**config.mk**
```make
export PLATFORM = asap7
export DESIGN_NAME = key_conditioner_flat
export DESIGN_NICKNAME = d
export VERILOG_FILES = /design/src/rtl/key_pkg.sv /design/src/rtl/key_conditioner_if.sv /design/src/rtl/key_channel.sv /design/src/rtl/key_conditioner.sv /design/src/flat_wrapper.sv
export SDC_FILE = /design/constraint.sdc
export NUM_CORES = 1
export LEC_CHECK = 0
export ABC_AREA = 1
export BUFFER_PORTS_ARGS = -buffer_cell BUFx2_ASAP7_75t_R
export CORE_UTILIZATION = 60
export CORNER = WC
export DETAILED_ROUTE_END_ITERATION = 10
export PLACE_DENSITY = 0.79
export REMOVE_ABC_BUFFERS = 1
export SYNTH_ARGS = -nofsm -noshare
export SYNTH_HDL_FRONTEND = slang
export SYNTH_HIERARCHICAL = 1
export SYNTH_MINIMUM_KEEP_SIZE = 0
export SYNTH_SLANG_ARGS = --single-unit
```
**constraint.sdc**
```tcl
# times in ps, capacitances in fF
create_clock -name i_clk -period 1050 [get_ports i_clk]
set_input_delay 210 -clock i_clk [delete_from_list [all_inputs] [get_ports i_clk]]
set_output_delay 210 -clock i_clk [all_outputs]
set_load 5 [all_outputs]
```
**src/rtl/key_pkg.sv**
```systemverilog
// rtl/key_pkg.sv - shared state encoding and default timing for the key conditioner
package key_pkg;

  typedef enum logic [1:0] {
    S_UP,
    S_DOWN_WAIT,
    S_DOWN,
    S_UP_WAIT
  } key_state_e;

  // 5 ms debounce and 1 s long-press at a 50 MHz clock
  localparam int DEFAULT_DEBOUNCE_CYCLES = 250000;
  localparam int DEFAULT_LONG_CYCLES     = 50000000;

endpackage

```
**src/rtl/key_conditioner_if.sv**
```systemverilog
// rtl/key_conditioner_if.sv - raw key pins and conditioned key events
interface key_conditioner_if #(
  parameter int N_KEYS = 3
);

  logic [N_KEYS-1:0] i_keys;
  logic [N_KEYS-1:0] o_level;
  logic [N_KEYS-1:0] o_press;
  logic [N_KEYS-1:0] o_release;
  logic [N_KEYS-1:0] o_long;

  modport master (
    output i_keys,
    input  o_level,
    input  o_press,
    input  o_release,
    input  o_long
  );

  modport slave (
    input  i_keys,
    output o_level,
    output o_press,
    output o_release,
    output o_long
  );

endinterface

```
**src/rtl/key_channel.sv**
```systemverilog
// rtl/key_channel.sv - synchroniser, debounce FSM and press/release/long pulses for one key
module key_channel
  import key_pkg::*;
#(
  parameter int DEBOUNCE_CYCLES = DEFAULT_DEBOUNCE_CYCLES,
  parameter int LONG_CYCLES     = DEFAULT_LONG_CYCLES,
  parameter bit ACTIVE_LOW      = 1'b1
) (
  input  logic i_clk,
  input  logic i_rst,
  input  logic i_key,
  output logic o_level,
  output logic o_press,
  output logic o_release,
  output logic o_long
);

  localparam int CW = $clog2(DEBOUNCE_CYCLES + 1);
  localparam int HW = $clog2(LONG_CYCLES + 1);
  localparam logic [CW-1:0] CNT_LAST  = CW'(DEBOUNCE_CYCLES - 1);
  localparam logic [HW-1:0] HOLD_LAST = HW'(LONG_CYCLES - 1);
  localparam logic [HW-1:0] HOLD_MAX  = HW'(LONG_CYCLES);

  logic [1:0]    sync;
  logic          pressed;
  key_state_e    state;
  logic [CW-1:0] cnt;
  logic [HW-1:0] hold;
  logic          long_flag;

  assign pressed = sync[1] ^ ACTIVE_LOW;

  always_ff @(posedge i_clk) begin
    if (i_rst) begin
      sync      <= {2{ACTIVE_LOW}};
      state     <= S_UP;
      cnt       <= '0;
      hold      <= '0;
      long_flag <= 1'b0;
      o_level   <= 1'b0;
      o_press   <= 1'b0;
      o_release <= 1'b0;
      o_long    <= 1'b0;
    end else begin
      sync      <= {sync[0], i_key};
      o_press   <= 1'b0;
      o_release <= 1'b0;
      o_long    <= 1'b0;
      case (state)
        S_UP: begin
          if (pressed) begin
            state <= S_DOWN_WAIT;
            cnt   <= '0;
          end
        end
        S_DOWN_WAIT: begin
          if (!pressed) begin
            state <= S_UP;
          end else if (cnt == CNT_LAST) begin
            state     <= S_DOWN;
            o_press   <= 1'b1;
            o_level   <= 1'b1;
            hold      <= '0;
            long_flag <= 1'b0;
          end else begin
            cnt <= cnt + CW'(1);
          end
        end
        S_DOWN: begin
          if (!pressed) begin
            state <= S_UP_WAIT;
            cnt   <= '0;
          end else begin
            // saturate so the long pulse can never re-arm on a very long hold
            if (hold != HOLD_MAX) hold <= hold + HW'(1);
            if (hold == HOLD_LAST && !long_flag) begin
              o_long    <= 1'b1;
              long_flag <= 1'b1;
            end
          end
        end
        S_UP_WAIT: begin
          if (pressed) begin
            state <= S_DOWN;
          end else if (cnt == CNT_LAST) begin
            state     <= S_UP;
            o_release <= 1'b1;
            o_level   <= 1'b0;
          end else begin
            cnt <= cnt + CW'(1);
          end
        end
        default: state <= S_UP;
      endcase
    end
  end

endmodule

```
**src/rtl/key_conditioner.sv**
```systemverilog
// rtl/key_conditioner.sv - debounced level and event pulses for N_KEYS independent push-buttons
module key_conditioner
  import key_pkg::*;
#(
  parameter int N_KEYS          = 3,
  parameter int DEBOUNCE_CYCLES = DEFAULT_DEBOUNCE_CYCLES,
  parameter int LONG_CYCLES     = DEFAULT_LONG_CYCLES,
  parameter bit ACTIVE_LOW      = 1'b1
) (
  input logic              i_clk,
  input logic              i_rst,
  key_conditioner_if.slave bus
);

  if (N_KEYS < 1 || DEBOUNCE_CYCLES < 1 || LONG_CYCLES < 1) begin : g_bad_params
    $fatal(1, "key_conditioner: N_KEYS, DEBOUNCE_CYCLES and LONG_CYCLES must be >= 1");
  end

  logic [N_KEYS-1:0] level;
  logic [N_KEYS-1:0] press;
  logic [N_KEYS-1:0] rel;
  logic [N_KEYS-1:0] lng;

  for (genvar g = 0; g < N_KEYS; g++) begin : g_ch
    key_channel #(
      .DEBOUNCE_CYCLES(DEBOUNCE_CYCLES),
      .LONG_CYCLES    (LONG_CYCLES),
      .ACTIVE_LOW     (ACTIVE_LOW)
    ) u_ch (
      .i_clk    (i_clk),
      .i_rst    (i_rst),
      .i_key    (bus.i_keys[g]),
      .o_level  (level[g]),
      .o_press  (press[g]),
      .o_release(rel[g]),
      .o_long   (lng[g])
    );
  end

  assign bus.o_level   = level;
  assign bus.o_press   = press;
  assign bus.o_release = rel;
  assign bus.o_long    = lng;

endmodule

```
**src/flat_wrapper.sv**
```systemverilog
// flat-port wrapper written by rule: the top's interface ports become plain ports
module key_conditioner_flat import key_pkg::*;
#(
  parameter int N_KEYS          = 3,
  parameter int DEBOUNCE_CYCLES = DEFAULT_DEBOUNCE_CYCLES,
  parameter int LONG_CYCLES     = DEFAULT_LONG_CYCLES,
  parameter bit ACTIVE_LOW      = 1'b1
)
  (i_clk, i_rst, bus_i_keys, bus_o_level, bus_o_press, bus_o_release, bus_o_long);
  key_conditioner_if #(.N_KEYS(N_KEYS)) bus_i ();
  input logic i_clk;
  input logic i_rst;
  input wire logic [$bits(bus_i.i_keys)-1:0] bus_i_keys;
  output wire logic [$bits(bus_i.o_level)-1:0] bus_o_level;
  output wire logic [$bits(bus_i.o_press)-1:0] bus_o_press;
  output wire logic [$bits(bus_i.o_release)-1:0] bus_o_release;
  output wire logic [$bits(bus_i.o_long)-1:0] bus_o_long;
  assign bus_i.i_keys = bus_i_keys;
  assign bus_o_level = bus_i.o_level;
  assign bus_o_press = bus_i.o_press;
  assign bus_o_release = bus_i.o_release;
  assign bus_o_long = bus_i.o_long;
  key_conditioner #(.N_KEYS(N_KEYS), .DEBOUNCE_CYCLES(DEBOUNCE_CYCLES), .LONG_CYCLES(LONG_CYCLES), .ACTIVE_LOW(ACTIVE_LOW)) u_core (.i_clk(i_clk), .i_rst(i_rst), .bus(bus_i));
endmodule
```
**asap7_excerpts/config.mk**
```make
# Excerpt of asap7/config.mk
# The design's config.mk overrides what is set with ?=.
export DONT_USE_CELLS          = *x1p*_ASAP7* *xp*_ASAP7*
export DONT_USE_CELLS          += SDF* ICG*
export IO_PLACER_H             ?= M4
export IO_PLACER_V             ?= M5
export PLACE_DENSITY ?= 0.60
export MIN_ROUTING_LAYER       ?= M2
export MIN_CLK_ROUTING_LAYER   ?= M4
export MAX_ROUTING_LAYER       ?= M7
```
**asap7_excerpts/tech.lef**
```lef
# Excerpt of asap7/lef/asap7_tech_1x_201209.lef
LAYER M2
  TYPE ROUTING ;
  DIRECTION HORIZONTAL ;
  WIDTH 0.018 ;
  PITCH 0.045 0.036 ;
END M2
LAYER M3
  TYPE ROUTING ;
  DIRECTION VERTICAL ;
  PITCH 0.036 ;
  WIDTH 0.018 ;
END M3
LAYER M4
  TYPE ROUTING ;
  DIRECTION HORIZONTAL ;
  PITCH 0.048 ;
  WIDTH 0.024 ;
END M4
LAYER M5
  TYPE ROUTING ;
  DIRECTION VERTICAL ;
  PITCH 0.048 ;
  WIDTH 0.024 ;
END M5
LAYER M6
  TYPE ROUTING ;
  DIRECTION HORIZONTAL ;
  PITCH 0.064 ;
  WIDTH 0.032 ;
END M6
LAYER M7
  TYPE ROUTING ;
  DIRECTION VERTICAL ;
  PITCH 0.064 ;
  WIDTH 0.032 ;
  TYPE ROUTING ;
  DIRECTION VERTICAL ;
END M7
# Excerpt of asap7/lef/asap7sc7p5t_28_R_1x_220121a.lef
SITE asap7sc7p5t
  CLASS CORE ;
  SIZE 0.054 BY 0.270 ;
END asap7sc7p5t
```
**asap7_excerpts/setRC.tcl**
```tcl
# Excerpt of asap7/setRC.tcl
# kohm/um and fF/um, for estimates until the routed wires are extracted.
set_layer_rc -layer M2 -resistance 4.62311E-02 -capacitance 1.84542E-01
set_layer_rc -layer M3 -resistance 3.63251E-02 -capacitance 1.53955E-01
set_layer_rc -layer M4 -resistance 2.03083E-02 -capacitance 1.89434E-01
set_layer_rc -layer M5 -resistance 1.93005E-02 -capacitance 1.71593E-01
set_layer_rc -layer M6 -resistance 1.18619E-02 -capacitance 1.76146E-01
set_layer_rc -layer M7 -resistance 1.25311E-02 -capacitance 1.47030E-01
set_wire_rc -signal -resistance 3.23151E-02 -capacitance 1.73323E-01
set_wire_rc -clock -resistance 5.13971E-02 -capacitance 1.44549E-01
```
**asap7_excerpts/cells.lib**
```liberty
/* An excerpt, not the whole library; the values are those that the flow read. Cells: for some kinds
   of gate, the type with the most total area after synthesis of run 1. It also covers part of the
   worst setup path after synthesis of run 1. Delay tables are given for some arcs of that path. Of
   an arc's conditions, only those that set its delay on the path are kept. The other tables are
   samples, cut to their first index points. All files have the units and conditions of the first.
   Everything else is left out. */
/* asap7/lib/NLDM/asap7sc7p5t_AO_RVT_SS_nldm_211120.lib.gz */
library (asap7sc7p5t_AO_RVT_SS_nldm_211120) {
  delay_model : table_lookup;
  capacitive_load_unit (1,ff);
  leakage_power_unit : "1pW";
  time_unit : "1ps";
  voltage_unit : "1V";
  nom_temperature : 100;
  nom_voltage : 0.63;
  operating_conditions (PVT_0P63V_100C) {
    process : 1;
    temperature : 100;
    voltage : 0.63;
  }
  cell (AOI21x1_ASAP7_75t_R) {
    area : 0.11664;
    leakage_power () {
      value : 1808.77;
    }
    pin (Y) {
      direction : output;
      function : "(!A1 * !B) + (!A2 * !B)";
    }
    pin (A1) {
      direction : input;
      capacitance : 1.02945;
    }
    pin (A2) {
      direction : input;
      capacitance : 0.885352;
    }
    pin (B) {
      direction : input;
      capacitance : 1.06635;
    }
  }
}
/* asap7/lib/NLDM/asap7sc7p5t_INVBUF_RVT_SS_nldm_220122.lib.gz */
library (asap7sc7p5t_INVBUF_RVT_SS_nldm_211120) {
  lu_table_template (delay_template_7x7_x1) {
    variable_1 : input_net_transition;
    variable_2 : total_output_net_capacitance;
  }
  cell (INVx2_ASAP7_75t_R) {
    area : 0.05832;
    pin (Y) {
      direction : output;
      function : "!A";
      timing () {
        related_pin : "A";
        timing_sense : negative_unate;
        timing_type : combinational;
        cell_rise (delay_template_7x7_x1) {
          index_1 ("5, 10, 20, 40, 80, 160, 320");
          index_2 ("1.44, 2.88, 5.76, 11.52, 23.04, 46.08, 92.16");
          values ( \
            "9.24584, 13.9292, 23.2217, 41.7422, 78.5059, 152.194, 299.513", \
            "10.9434, 15.7006, 24.985, 43.476, 80.2601, 153.899, 301.223", \
            "14.43, 19.3887, 28.6687, 47.0249, 83.9176, 157.628, 304.745", \
            "19.1038, 26.0429, 36.1645, 54.5015, 91.3986, 164.954, 312.827", \
            "25.2373, 34.8508, 49.1032, 69.9361, 106.631, 179.957, 326.987", \
            "33.0349, 46.119, 65.9546, 95.3076, 137.415, 210.504, 357.275", \
            "42.7588, 60.8245, 88.3944, 128.872, 187.182, 271.311, 419" \
          );
        }
      }
    }
    pin (A) {
      direction : input;
      capacitance : 1.10936;
    }
  }
}
/* asap7/lib/NLDM/asap7sc7p5t_OA_RVT_SS_nldm_211120.lib.gz */
library (asap7sc7p5t_OA_RVT_SS_nldm_211120) {
  lu_table_template (delay_template_7x7_x1) {
    variable_1 : input_net_transition;
    variable_2 : total_output_net_capacitance;
  }
  cell (OA21x2_ASAP7_75t_R) {
    area : 0.10206;
    pin (Y) {
      direction : output;
      function : "(A1 * B) + (A2 * B)";
      timing () {
        related_pin : "B";
        timing_sense : positive_unate;
        timing_type : combinational;
        when : "(A1 * !A2)";
        cell_rise (delay_template_7x7_x1) {
          index_1 ("5, 10, 20, 40, 80, 160, 320");
          index_2 ("1.44, 2.88, 5.76, 11.52, 23.04, 46.08, 92.16");
          values ( \
            "31.3748, 37.1879, 47.3201, 66.2706, 103.404, 177.302, 324.842", \
            "32.7354, 38.5181, 48.6489, 67.6206, 104.745, 178.646, 326.18", \
            "35.238, 41.0318, 51.1656, 70.1338, 107.277, 181.18, 328.713", \
            "40.1875, 45.9779, 56.11, 75.0625, 112.223, 186.125, 333.661", \
            "48.4416, 54.4008, 64.7197, 83.7389, 120.904, 194.813, 342.381", \
            "60.4605, 66.692, 77.1917, 96.3661, 133.995, 207.638, 355.171", \
            "77.876, 84.6309, 95.6108, 115.022, 152.373, 226.569, 374.313" \
          );
        }
      }
    }
    pin (A1) {
      direction : input;
      capacitance : 0.513005;
    }
    pin (A2) {
      direction : input;
      capacitance : 0.542924;
    }
    pin (B) {
      direction : input;
      capacitance : 0.531608;
    }
  }
}
/* asap7/lib/NLDM/asap7sc7p5t_SEQ_RVT_SS_nldm_220123.lib */
library (asap7sc7p5t_SEQ_RVT_SS_nldm_220123) {
  power_lut_template (passive_power_template_7x1) {
    variable_1 : input_transition_time;
  }
  cell (DFFHQNx1_ASAP7_75t_R) {
    area : 0.2916;
    leakage_power () {
      value : 3148.24;
    }
    pin (QN) {
      direction : output;
      function : "IQN";
    }
    pin (CLK) {
      direction : input;
      capacitance : 0.446638;
      internal_power () {
        when : "(!D * !QN)";
        fall_power (passive_power_template_7x1) {
          index_1 ("5, 10");
          values ( \
            "0.451302, 0.449199" \
          );
        }
      }
    }
    pin (D) {
      direction : input;
      capacitance : 0.524726;
    }
    ff (IQN,IQNN) {
      clocked_on : "CLK";
      next_state : "!D";
    }
  }
}
/* asap7/lib/NLDM/asap7sc7p5t_SIMPLE_RVT_SS_nldm_211120.lib.gz */
library (asap7sc7p5t_SIMPLE_RVT_SS_nldm_211120) {
  lu_table_template (delay_template_7x7_x1) {
    variable_1 : input_net_transition;
    variable_2 : total_output_net_capacitance;
  }
  cell (AND2x2_ASAP7_75t_R) {
    area : 0.08748;
    pin (Y) {
      direction : output;
      function : "(A * B)";
      timing () {
        related_pin : "B";
        timing_sense : positive_unate;
        timing_type : combinational;
        cell_rise (delay_template_7x7_x1) {
          index_1 ("5, 10, 20, 40, 80, 160, 320");
          index_2 ("1.44, 2.88, 5.76, 11.52, 23.04, 46.08, 92.16");
          values ( \
            "27.9971, 33.6814, 43.6938, 62.556, 99.6417, 173.513, 321.044", \
            "29.6422, 35.3243, 45.3045, 64.2141, 101.282, 175.126, 322.664", \
            "32.8624, 38.5289, 48.544, 67.4141, 104.511, 178.392, 325.949", \
            "39.1545, 44.7979, 54.791, 73.6516, 110.788, 184.788, 332.309", \
            "48.3686, 54.1786, 64.3634, 83.3068, 120.4, 194.307, 341.884", \
            "61.0362, 67.081, 77.093, 96.362, 133.583, 207.427, 354.98", \
            "77.367, 84.0879, 94.6544, 113.627, 150.68, 225.064, 372.528" \
          );
        }
      }
    }
    pin (A) {
      direction : input;
      capacitance : 0.447496;
    }
    pin (B) {
      direction : input;
      capacitance : 0.490388;
    }
  }
  cell (NOR2x1_ASAP7_75t_R) {
    area : 0.08748;
    leakage_power () {
      value : 1352.53;
    }
    pin (Y) {
      direction : output;
      function : "(!A * !B)";
    }
    pin (A) {
      direction : input;
      capacitance : 0.940205;
    }
    pin (B) {
      direction : input;
      capacitance : 0.955654;
    }
  }
}
```
# Word level (Yosys, flattened, before mapping)

Cells that the tools add are included.

Register bits after elaboration: 159
Bits in latches: 0
Memory bits (writable): 0
Memory bits (read-only): 0
Output and inout bits: 12
Memories kept: 0

$add $sub $neg: 6
Multiply operators: 0
Div/mod/pow operators: 0
Order comparisons: 0
Eq/ne operators: 51
Shift operators: 0
Mux-type cells: 87
Bitwise gates (word level): 12
Reductions and logical operators: 39

Operator list:

| cell                                                            | number |
|---|---|
| 26-bit two-way mux                                              | 12 |
| 18-bit two-way mux                                              | 15 |
| 18-bit one-hot mux with 4 select lines                          | 3 |
| 26-bit one-hot mux with 2 select lines                          | 3 |
| 26-bit by 1-bit adder with 26-bit output, second input constant | 3 |
| 26-bit == test, second input constant                           | 3 |
| 26-bit != test, second input constant                           | 3 |
| 18-bit by 1-bit adder with 18-bit output, second input constant | 3 |
| 18-bit == test, second input constant                           | 3 |
| 2-bit != test, second input constant                            | 27 |
| 5-bit AND reduction                                             | 9 |
| 2-bit two-way mux                                               | 18 |
| 1-bit two-way mux                                               | 27 |
| 3-bit OR reduction                                              | 9 |
| 2-bit one-hot mux with 4 select lines                           | 3 |
| 4-bit AND reduction                                             | 6 |
| 3-bit != test, second input constant                            | 6 |
| 2-bit == test, second input constant                            | 6 |
| 1-bit NOT                                                       | 12 |
| 1-bit one-hot mux with 2 select lines                           | 6 |
| 2-bit nonzero test                                              | 6 |
| 2-bit by 1-bit == test with 1-bit output, second input constant | 3 |
| 2-bit zero test                                                 | 3 |
| 1-bit logical AND                                               | 3 |
| 1-bit zero test                                                 | 3 |

# Longest topological paths before layout

Gate-level depths: netlist of run 1.

Depth after elaboration: 5
Mapped depth: 12
Mapped depth without buffers: 11

# Modules after synthesis

Netlist of run 1, hierarchy kept.

By module, submodules not included:

| module                                | times used | cells an instance | area each (µm²) | sequential area each (µm²) |
|---|---|---|---|---|
| key_channel (u_core.g_ch[0].u_ch ...) | 2          | 479               | 56.206          | 15.455 |
| key_channel (u_core.g_ch[2].u_ch)     | 1          | 514               | 60.682          | 15.455 |

# Least setup slack after synthesis of run 1

Ideal clock, no wire load.

Path type: input -> register
Start: in i_rst
End: reg u_core.g_ch[0].u_ch.cnt[10]
Arrival time: 453.3 ps
Required time: 1022.0 ps
Path slack: 568.7 ps
Cell stages on the path: 6
Buffers on the path: 1
Cell sequence: BUFx2 -> INVx1 -> NAND2x1 -> INVx2 -> OA21x2 -> AND2x2

RTL lines:

| item                 | line               | text |
|---|---|---|
| start, declared      | flat_wrapper.sv:12 | `input logic i_rst;` |
| end signal, assigned | key_channel.sv:66  | `cnt <= cnt + CW'(1);` |
| end signal, assigned | key_channel.sv:90  | `cnt <= cnt + CW'(1);` |
| end, declared        | key_channel.sv:27  | `logic [CW-1:0] cnt;` |

# Worst setup path after layout of run 1

Start: reg u_core.g_ch[1].u_ch.state[0]
End: reg u_core.g_ch[1].u_ch.hold[11]

Word-level cells in the longest chain between the ends: 3
Elaborated cells on any way between the ends: 9
Those cells by class: eq/ne: 6; mux: 1; reduce/logical: 2

RTL lines:

| item                                                                             | line              | text |
|---|---|---|
| start, declared                                                                  | key_channel.sv:26 | `key_state_e state;` |
| start signal, assigned                                                           | key_channel.sv:36 | `state <= S_UP;` |
| start signal, assigned                                                           | key_channel.sv:52 | `state <= S_DOWN_WAIT;` |
| start signal, assigned                                                           | key_channel.sv:58 | `state <= S_UP;` |
| 2-bit by 1-bit == test with 1-bit output / 2-bit == test (equally long branches) | key_channel.sv:49 | `case (state)` |
| 2-bit != test (no line) / 2-bit nonzero test (equally long branches)             | n/a               |  |
| 5-bit AND reduction (no line)                                                    | n/a               |  |
| end signal, assigned                                                             | key_channel.sv:75 | `if (hold != HOLD_MAX) hold <= hold + HW'(1);` |
| end, declared                                                                    | key_channel.sv:28 | `logic [HW-1:0] hold;` |

Parallel ways exist; a longest one is shown, timed or not.
A chain may end at the register's enable or synchronous reset.

# Cells and area after synthesis of run 1, for the excerpt's cell types

Instances and area:

| library cell     | number | area (µm²) |
|---|---|---|
| DFFHQNx1         | 159    | 46.364 |
| AOI21x1          | 159    | 18.546 |
| NOR2x1           | 178    | 15.571 |
| AND2x2           | 70     | 6.124 |
| OA21x2           | 41     | 4.184 |
| INVx2            | 20     | 1.166 |
| other types (28) | 845    | 81.138 |
| all cells        | 1472   | 173.094 |

# Worst setup path after synthesis of run 1, arc by arc

Ideal clock, no wire load.

Path type: input -> register
Input arrival: 210.0 ps

Arc by arc:

| library cell | pins   | transitions  | slew at the input (ps) | output load (fF) | cell delay (ps) | output arrival (ps) |
|---|---|---|---|---|---|---|
| BUFx2        | A -> Y | fall -> fall | 0.0                    | 3.51             | 32.4            | 242.4 |
| INVx1        | A -> Y | fall -> rise | 24.9                   | 5.78             | 49.7            | 292.1 |
| NAND2x1      | A -> Y | rise -> fall | 85.7                   | 4.66             | 47.9            | 340.0 |
| INVx2        | A -> Y | fall -> rise | 56.4                   | 6.98             | 45.6            | 385.5 |
| OA21x2       | B -> Y | rise -> rise | 60.5                   | 0.49             | 40.5            | 426.1 |
| AND2x2       | B -> Y | rise -> rise | 13.8                   | 0.52             | 27.3            | 453.3 |

Arrival time: 453.3 ps
Required time: 1022.0 ps
Path slack: 568.7 ps

==> metrics.md, run 1 <==
| Metric | Value |
|---|---|
| Status | `completed` |
| Hold depth | `1` |
| Startpoint types | `flop` |
| WHS Endpoint | `u_core/g_ch[2].u_ch/sync[1]$_SDFF_PP1_` |
| Fin cells | `1,598` |
| Commonest cells in the netlist | `178 x NOR2x1, 171 x INVx1, 170 x NAND2x1, 159 x AOI21x1, 159 x DFFHQNx1` |
| Family with the most delay on the worst path | `simple AND/OR/NAND/NOR gates` |
| Final hold vios | `0` |
| Most frequent cell after synthesis | `NOR2x1` |
| Overall routed net length | `2750 um` |
| Final min period | `702 ps` |
| TritonRoute pass-1 iters | `2` |
| Asr flop ratio synth | `0` |
| Ranking of synthesized cells by area | `DFFHQNx1 27%, AOI21x1 11%, NOR2x1 9.0%, NAND2x1 8.6%, OAI21x1 7.7%` |
| Crit path kind | `flop to flop` |
| Hold path start | `u_core/g_ch[2].u_ch/sync[0]$_SDFF_PP1_` |
| Share of power burned in the clock network | `0.484` |
| Largest net degree at the start of global routing | `55` |
| Layout area overhead | `3.53%` |
| Maximum Capacitance Violations | `0` |
| Root buf cell | `BUFx4` |
| Global-route wire length before repair | `4750 um` |
| Worst skew pair latency | `126 ps` |
| Die area | `360 um2` |
| Switching pwr | `0.0000711 W` |
| Pwr dens | `1700 nW/um2` |
| Maximum VDD drop | `1090 uV` |
| Share of the synthesized area in the top cell type | `0.268` |
| Class of the worst hold path | `flop to flop` |
| Worst reg2reg setup slack | `348 ps` |
| Pint | `0.000232 W` |
| Hold-fix buffers at CTS | `0` |
| WL/cell | `1.72 um` |
| Reg2reg path depth | `10` |
| GR M3 Demand/Resource | `0.195` |
| Share of cells above drive strength 1 | `0.217` |
| # clock sinks | `159` |
| Seq/Total Area, Yosys | `0.268` |
| Post-synthesis cell count | `1,472` |
| Worst-case clock buffer depth | `2` |
| Ant. Diodes | `0` |
| Largest area contributor in the netlist | `DFFHQNx1` |
| Setup violators final | `0` |
| Cts bufs inserted | `17` |
| Mapped cell area | `173 um2` |
| Worst Path Buf+Inv | `2` |
| Dpl hpwl | `1960 um` |
| Vias | `11.3k` |
| Yosys warnings | `36` |
| Cell Rows | `62` |
| Post-DRT Antenna Nets | `0` |
| Sw Ratio | `0.233` |
| Max-slew headroom | `0.216` |
| Cell variety after synth | `34` |
| Peak Freq | `1420 MHz` |
| Routing usage on M2 | `0.238` |
| Initial DRC count | `202` |
| Final worst-path cycle share | `0.669` |
| CP max stage cell | `AND2x2` |
| CTS H-tree depth | `4` |
| CTS tree | `built` |
| DR DRC count | `0` |
| Routability cong. | `0.545` |
| Worst stage delay on the critical path | `123 ps` |
| Horiz. Die Dim | `19.0 um` |
| CTS clk-pin slew, worst paths | `25 ps` |
| Avg Cell Area, Syn | `0.118 um2` |
| Slew @ Worst Pin | `251 ps` |
| Synthesized flop and latch total | `159` |
| GR Util M4 | `0.0184` |
| Comb pwr share | `0.048` |
| Post-cts sizing count | `0` |
| Critical Path AT | `812 ps` |
| Total grt overflow | `0` |
| CP endpoint kind | `flop` |
| Via/cell ratio | `7.04` |
| Worst path cell trace | `INVx3 -> NOR2x1 -> AND3x1 -> NAND2x1 -> NOR2x1 -> AND2x2 -> NOR2x2 -> BUFx3 -> NAND2x1 -> AOI21x1` |
| # port buffers | `16` |
| Fraction of power consumed by sequential logic | `0.467` |
| Leak pwr | `2130 nW` |
| Final Slew Violations | `0` |
| Core box area | `284 um2` |
| Die Height | `19.0 um` |
| Vias in the first global route | `10.6k` |
| Final nets | `1,466` |
| Sum Neg Setup Slack | `0 ps` |
| RR Endpoint | `u_core/g_ch[1].u_ch/hold[11]$_SDFFE_PP0P_` |
| Starting Density | `0.610` |
| RSZ-0062 raised after global routing | `no` |
| R2r startpoint | `u_core/g_ch[1].u_ch/state[0]$_SDFFE_PP0P_` |
| Tot GR Track Use | `0.0960` |
| Primary FF master, synth | `DFFHQNx1` |
| Final Skew | `8.29 ps` |
| Postcts setup bufs | `0` |
| Worst path required time | `1160 ps` |
| Worst-path fanout max | `27` |
| Dpl cells | `1,566` |
| I/O pin count | `17` |
| GRT busiest layer | `M2` |
worst max-delay path by stage:
stage / from / to / slack [ps] / depth (start not counted)
after floorplan: u_core/g_ch[0].u_ch/cnt[0]$_SDFFE_PP0P_ / u_core/g_ch[0].u_ch/hold[11]$_SDFFE_PP0P_ / 244 / 9
after global placement: u_core/g_ch[2].u_ch/state[0]$_SDFFE_PP0P_ / u_core/g_ch[2].u_ch/hold[19]$_SDFFE_PP0P_ / 371 / 10
after detailed placement: u_core/g_ch[2].u_ch/state[0]$_SDFFE_PP0P_ / u_core/g_ch[2].u_ch/hold[25]$_SDFFE_PP0P_ / 362 / 10
after CTS: u_core/g_ch[1].u_ch/state[0]$_SDFFE_PP0P_ / u_core/g_ch[1].u_ch/hold[11]$_SDFFE_PP0P_ / 352 / 10
after global routing: u_core/g_ch[1].u_ch/state[0]$_SDFFE_PP0P_ / u_core/g_ch[1].u_ch/hold[11]$_SDFFE_PP0P_ / 324 / 10
final: u_core/g_ch[1].u_ch/state[0]$_SDFFE_PP0P_ / u_core/g_ch[1].u_ch/hold[11]$_SDFFE_PP0P_ / 348 / 10
routing by layer:
metal / up-vias / wire length (um)
M5: 0 / 26
M3: 411 / 1360
M4: 26 / 165
M1: 4699 / -
M6: 0 / 0
M2: 6118 / 1190
M7: - / 0
state kept, by name, summed over array words and instances, names as in the netlist:
| name | count |
|---|---|
| u_core/g_ch.u_ch/long_flag | 3 |
| u_core/g_ch.u_ch/o_level | 3 |
| u_core/g_ch.u_ch/state | 6 |
| u_core/g_ch.u_ch/sync | 6 |
| u_core/g_ch.u_ch/cnt | 54 |
| u_core/g_ch.u_ch/o_long | 3 |
| u_core/g_ch.u_ch/hold | 78 |
| u_core/g_ch.u_ch/o_release | 3 |
| u_core/g_ch.u_ch/o_press | 3 |
power by group through the flow:
stage	clock network [W]	logic, W	registers [W]
floorplan	0	0.0000105	0.000148
global placement	0	0.0000148	0.000148
detailed placement	0	0.0000148	0.000148
CTS	0.000149	0.0000149	0.000143
global route	0.000154	0.0000155	0.000143
finish	0.000148	0.0000148	0.000143
metrics by stage:
stage | area (um2) | hold WS [ps] | worst slack [ps] | util | power, W
5_1_grt | 179 | 70.2 | 324 | 0.631 | 0.000312
3_5_place_dp | 173 | 68.0 | 362 | 0.610 | 0.000163
4_1_cts | 179 | 67.9 | 352 | 0.631 | 0.000307
6_report | 179 | 67.6 | 348 | 0.631 | 0.000306
2_1_floorplan | 167 | 67.4 | 244 | - | 0.000158
3_3_place_gp | 173 | 68.0 | 371 | 0.610 | 0.000162
final cells by class:
class | count | area [um2]
clock buffer | 23 | 5.21
clock inverter | 9 | 0.977
fill | 1524 | 105
inverter | 197 | 9.08
multi-input combinational | 1059 | 112
sequential | 159 | 46.4
tap | 124 | 3.62
timing repair buffer | 27 | 2.26
cells by family (layout without fill, tap and decap cells):
kind of cell	count (synthesis)	in the layout	synth area share
simple gates	669	669	0.386
compound gates	365	365	0.236
buf+inv	254	256	0.0868
flops	159	159	0.268
xor+xnor	25	25	0.0232
layout by cell type (no fill, tap or decap), drive strengths merged:
cell    count
OA211       2
AND4       15
AND3       80
NOR2      192
AO21       45
NAND3      29
AOI211      2
OAI21     115
AND2       70
OR4         4
OR3        25
AOI221      1
INV       206
OR2         9
AOI21     159
NOR3        6
NAND2     238
OA21       41
DFFHQN    159
XOR2       25
OR5         1
BUF        50
worst reg2reg max path, stage delays in order, from the launching register on:
cell and delay [ps]:
DFFHQNx1 122, INVx3 34, NOR2x1 72, AND3x1 64
NAND2x1 17, NOR2x1 15, AND2x2 123, NOR2x2 43
BUFx3 111, NAND2x1 67, AOI21x1 21
Power figures use the tool's default switching activity.
==> run 2: changes to the inputs <==
ABC_AREA = 0   (was 1)
CORE_UTILIZATION = 57   (was 60)
clock period = 621 ps   (was 1050 ps; I/O delays follow)
==> run 2 against run 1 <==
Compared with the run above: setup slack got worse by 300 ps; die area is 23% lower; clock skew rose by 0.064 ps; critical path type unchanged; highest routed layer unchanged.
==> metrics.md, run 2 <==
| Metric | Value |
|---|---|
| Final worst-path cycle share | `0.929 (+0.260)` |
| Final hold vios | `0 (unchanged)` |
| Setup violators final | `0 (unchanged)` |
| Horiz. Die Dim | `16.7 um (-12%)` |
| Commonest non-fill, non-tap cell in the layout | `DFFHQNx1` |
| Total grt overflow | `0 (unchanged)` |
| Layout area overhead | `5.82%` |
| CP endpoint kind | `flop` |
| Final worst slack | `44.1 ps (-304 ps)` |
| Root buf cell | `BUFx4` |
| Maximum Capacitance Violations | `0 (unchanged)` |
| Reg with most FFs | `u_core/g_ch.u_ch/hold` |
| Reg2reg path depth | `6 (-4)` |
| Max reg flops | `78 (unchanged)` |
| Worst path cell trace | `OR4x1 -> OR5x1 -> OR5x1 -> AO21x2 -> OR4x1 -> OAI21x1` |
| Sum Neg Setup Slack | `0 ps (unchanged)` |
| Primary FF master, synth | `DFFHQNx1` |
| Vias in the first global route | `7,953 (-25%)` |
| Die area | `278 um2 (-23%)` |
| Post-synthesis cell count | `996 (-32%)` |
| Largest area contributor in the netlist | `DFFHQNx1` |
| Worst skew pair latency | `125 ps (about the same)` |
| Initial DRC count | `173 (-14%)` |
| WHS Endpoint | `u_core/g_ch[2].u_ch/sync[0]$_SDFF_PP1_` |
| Maximum VDD drop | `1580 uV (+44%)` |
| Postcts setup bufs | `0 (unchanged)` |
| Share of cells above drive strength 1 | `0.204 (-0.0135)` |
| Asr flop ratio synth | `0 (unchanged)` |
| Pre-CTS WS | `54.0 ps (-308 ps)` |
| Worst path required time | `717 ps (-443 ps)` |
| Worst stage delay on the critical path | `110 ps (-13 ps)` |
| Worst Path Buf+Inv | `0 (-2)` |
| Yosys warnings | `36 (unchanged)` |
| Status | `completed` |
| Mapped cell area | `123 um2 (-29%)` |
| Hold-fix buffers at CTS | `0 (unchanged)` |
| Hold path start | `bus_i_keys[2]` |
| Hold depth | `2 (+1)` |
| Final Slew Violations | `0 (unchanged)` |
| Slew @ Worst Pin | `138 ps (-112 ps)` |
| Peak Freq | `1730 MHz (+22%)` |
| CTS tree | `built` |
| Dpl cells | `1,089 (-30%)` |
| Leading cell types in the layout, fill and taps excluded | `159 x DFFHQNx1, 131 x INVx1, 78 x AND3x1, 70 x AO21x1, 62 x OR4x1` |
| Via/cell ratio | `7.77 (+10%)` |
| Power, Total | `0.000476 W (+56%)` |
| Post-DRT Antenna Nets | `0 (unchanged)` |
| Largest net degree at the start of global routing | `22 (-60%)` |
| Cts bufs inserted | `17 (unchanged)` |
| Crit path kind | `flop to flop` |
| Core box area | `213 um2 (-25%)` |
| Max-slew headroom | `0.567 (+0.351)` |
| Dpl hpwl | `1510 um (-23%)` |
| Class of the worst hold path | `input port to flop` |
| RSZ-0062 raised after global routing | `no` |
| TritonRoute pass-1 iters | `4 (+2)` |
| Leak pwr | `1630 nW (-23%)` |
| Starting Density | `0.574 (-0.0355)` |
| # clock sinks | `159 (unchanged)` |
| I/O pin count | `17 (unchanged)` |
| WL/cell | `1.92 um (+12%)` |
| Final min period | `577 ps (-125 ps)` |
| Startpoint types | `flop` |
| Crit. Startpoint | `u_core/g_ch[1].u_ch/cnt[0]$_SDFFE_PP0P_` |
| Top Registers | `u_core/g_ch.u_ch/hold (78), u_core/g_ch.u_ch/cnt (54)` |
| Tot GR Track Use | `0.0938 (-0.00215)` |
| RR Endpoint | `u_core/g_ch[1].u_ch/hold[6]$_SDFFE_PP0P_` |
| Cell Rows | `54 (-13%)` |
| Final Skew | `8.35 ps (+0.0645 ps)` |
| Ant. Diodes | `0 (unchanged)` |
| DR DRC count | `0 (unchanged)` |
| Routability cong. | `0.605 (+11%)` |
| Synthesized flop and latch total | `159 (unchanged)` |
| Final nets | `1,005 (-31%)` |
| # port buffers | `16 (unchanged)` |
| Fin cells | `1,120 (-30%)` |
| Family with the most delay on the worst path | `simple AND/OR/NAND/NOR gates` |
| Overall routed net length | `2150 um (-22%)` |
| Most frequent cell after synthesis | `DFFHQNx1` |
| Cell variety after synth | `38 (+12%)` |
| Final Util | `0.608 (-0.0237)` |
| Pwr dens | `3670 nW/um2 (+120%)` |
| Post-cts sizing count | `0 (unchanged)` |
| Crit. path cell count | `6 (-4)` |
| Commonest cells in the netlist | `159 x DFFHQNx1, 131 x INVx1, 78 x AND3x1, 70 x AO21x1, 62 x OR4x1` |
| Worst-path fanout max | `18 (-33%)` |
| Share of the synthesized area in the top cell type | `0.378 (+0.111)` |
| CTS clk-pin slew, worst paths | `24 ps (-2 ps)` |
| Seq/Total Area, Yosys | `0.378 (+0.111)` |
| Critical Path AT | `673 ps (-139 ps)` |
| Worst-case clock buffer depth | `2 (unchanged)` |
| Worst reg2reg setup slack | `44 ps (-304 ps)` |
| Global-route wire length before repair | `3570 um (-25%)` |
| Vias | `8,705 (-23%)` |
| R2r startpoint | `u_core/g_ch[1].u_ch/cnt[0]$_SDFFE_PP0P_` |
| Die Height | `16.7 um (-12%)` |
| Ranking of synthesized cells by area | `DFFHQNx1 38%, AND3x1 5.6%, OR4x1 5.2%, AO21x1 5.0%, INVx1 4.7%` |
| Avg Cell Area, Syn | `0.123 um2 (+4.6%)` |
| CP max stage cell | `OR5x1` |
| CTS H-tree depth | `4 (unchanged)` |
run 2: where the power goes:
| part | internal, W | total, W | switching (W) |
|---|---|---|---|
| logic | 0.00000405 | 0.0000130 | 0.00000784 |
| clock network | 0.000134 | 0.000222 | 0.0000884 |
| registers | 0.000239 | 0.000241 | 0.000000645 |
| total | 0.000377 | 0.000476 | 0.0000969 |
run 2: worst max path at each step:
stage	endpoint	slack, ps
2_1_floorplan	u_core/g_ch[2].u_ch/hold[25]$_SDFFE_PP0P_	45
3_3_place_gp	u_core/g_ch[1].u_ch/hold[17]$_SDFFE_PP0P_	61
3_5_place_dp	u_core/g_ch[1].u_ch/hold[17]$_SDFFE_PP0P_	54
4_1_cts	u_core/g_ch[1].u_ch/hold[6]$_SDFFE_PP0P_	50
5_1_grt	u_core/g_ch[1].u_ch/hold[6]$_SDFFE_PP0P_	29
6_report	u_core/g_ch[1].u_ch/hold[6]$_SDFFE_PP0P_	44
run 2: stage by stage:
| stage | hold WS [ps] | cell area, um2 |
|---|---|---|
| 3_5_place_dp | 68.1 | 124 |
| 2_1_floorplan | 67.4 | 118 |
| 3_3_place_gp | 67.4 | 124 |
| 6_report | 34.1 | 130 |
| 5_1_grt | 24.0 | 130 |
| 4_1_cts | 31.1 | 130 |
run 2: cells by family (layout without fill, tap and decap cells):
group                  count (synthesis)  after routing  share of synthesized area
AO/OA/AOI/OAI                        208            208                      0.188
XOR/XNOR                              14             14                     0.0184
buffers and inverters                186            202                     0.0828
flip-flops                           159            159                      0.378
AND/OR/NAND/NOR                      429            429                      0.333
run 2: area by class of cell:
class | count | area (um2)
sequential | 159 | 46.4
multi-input combinational | 651 | 66.0
clock buffer | 24 | 4.96
timing repair buffer | 40 | 2.93
inverter | 131 | 5.73
tap | 108 | 3.15
clock inverter | 7 | 0.510
fill | 1111 | 83.7
run 2: layer usage:
layer  global-route usage  vias up  wire, um
M2                  0.226     4710       871
M1                      -     3547         -
M3                  0.189      427      1080
M5                 0.0176        0        21
M4                 0.0230       21       172
M7                      0        -         0
M6                      0        0         0
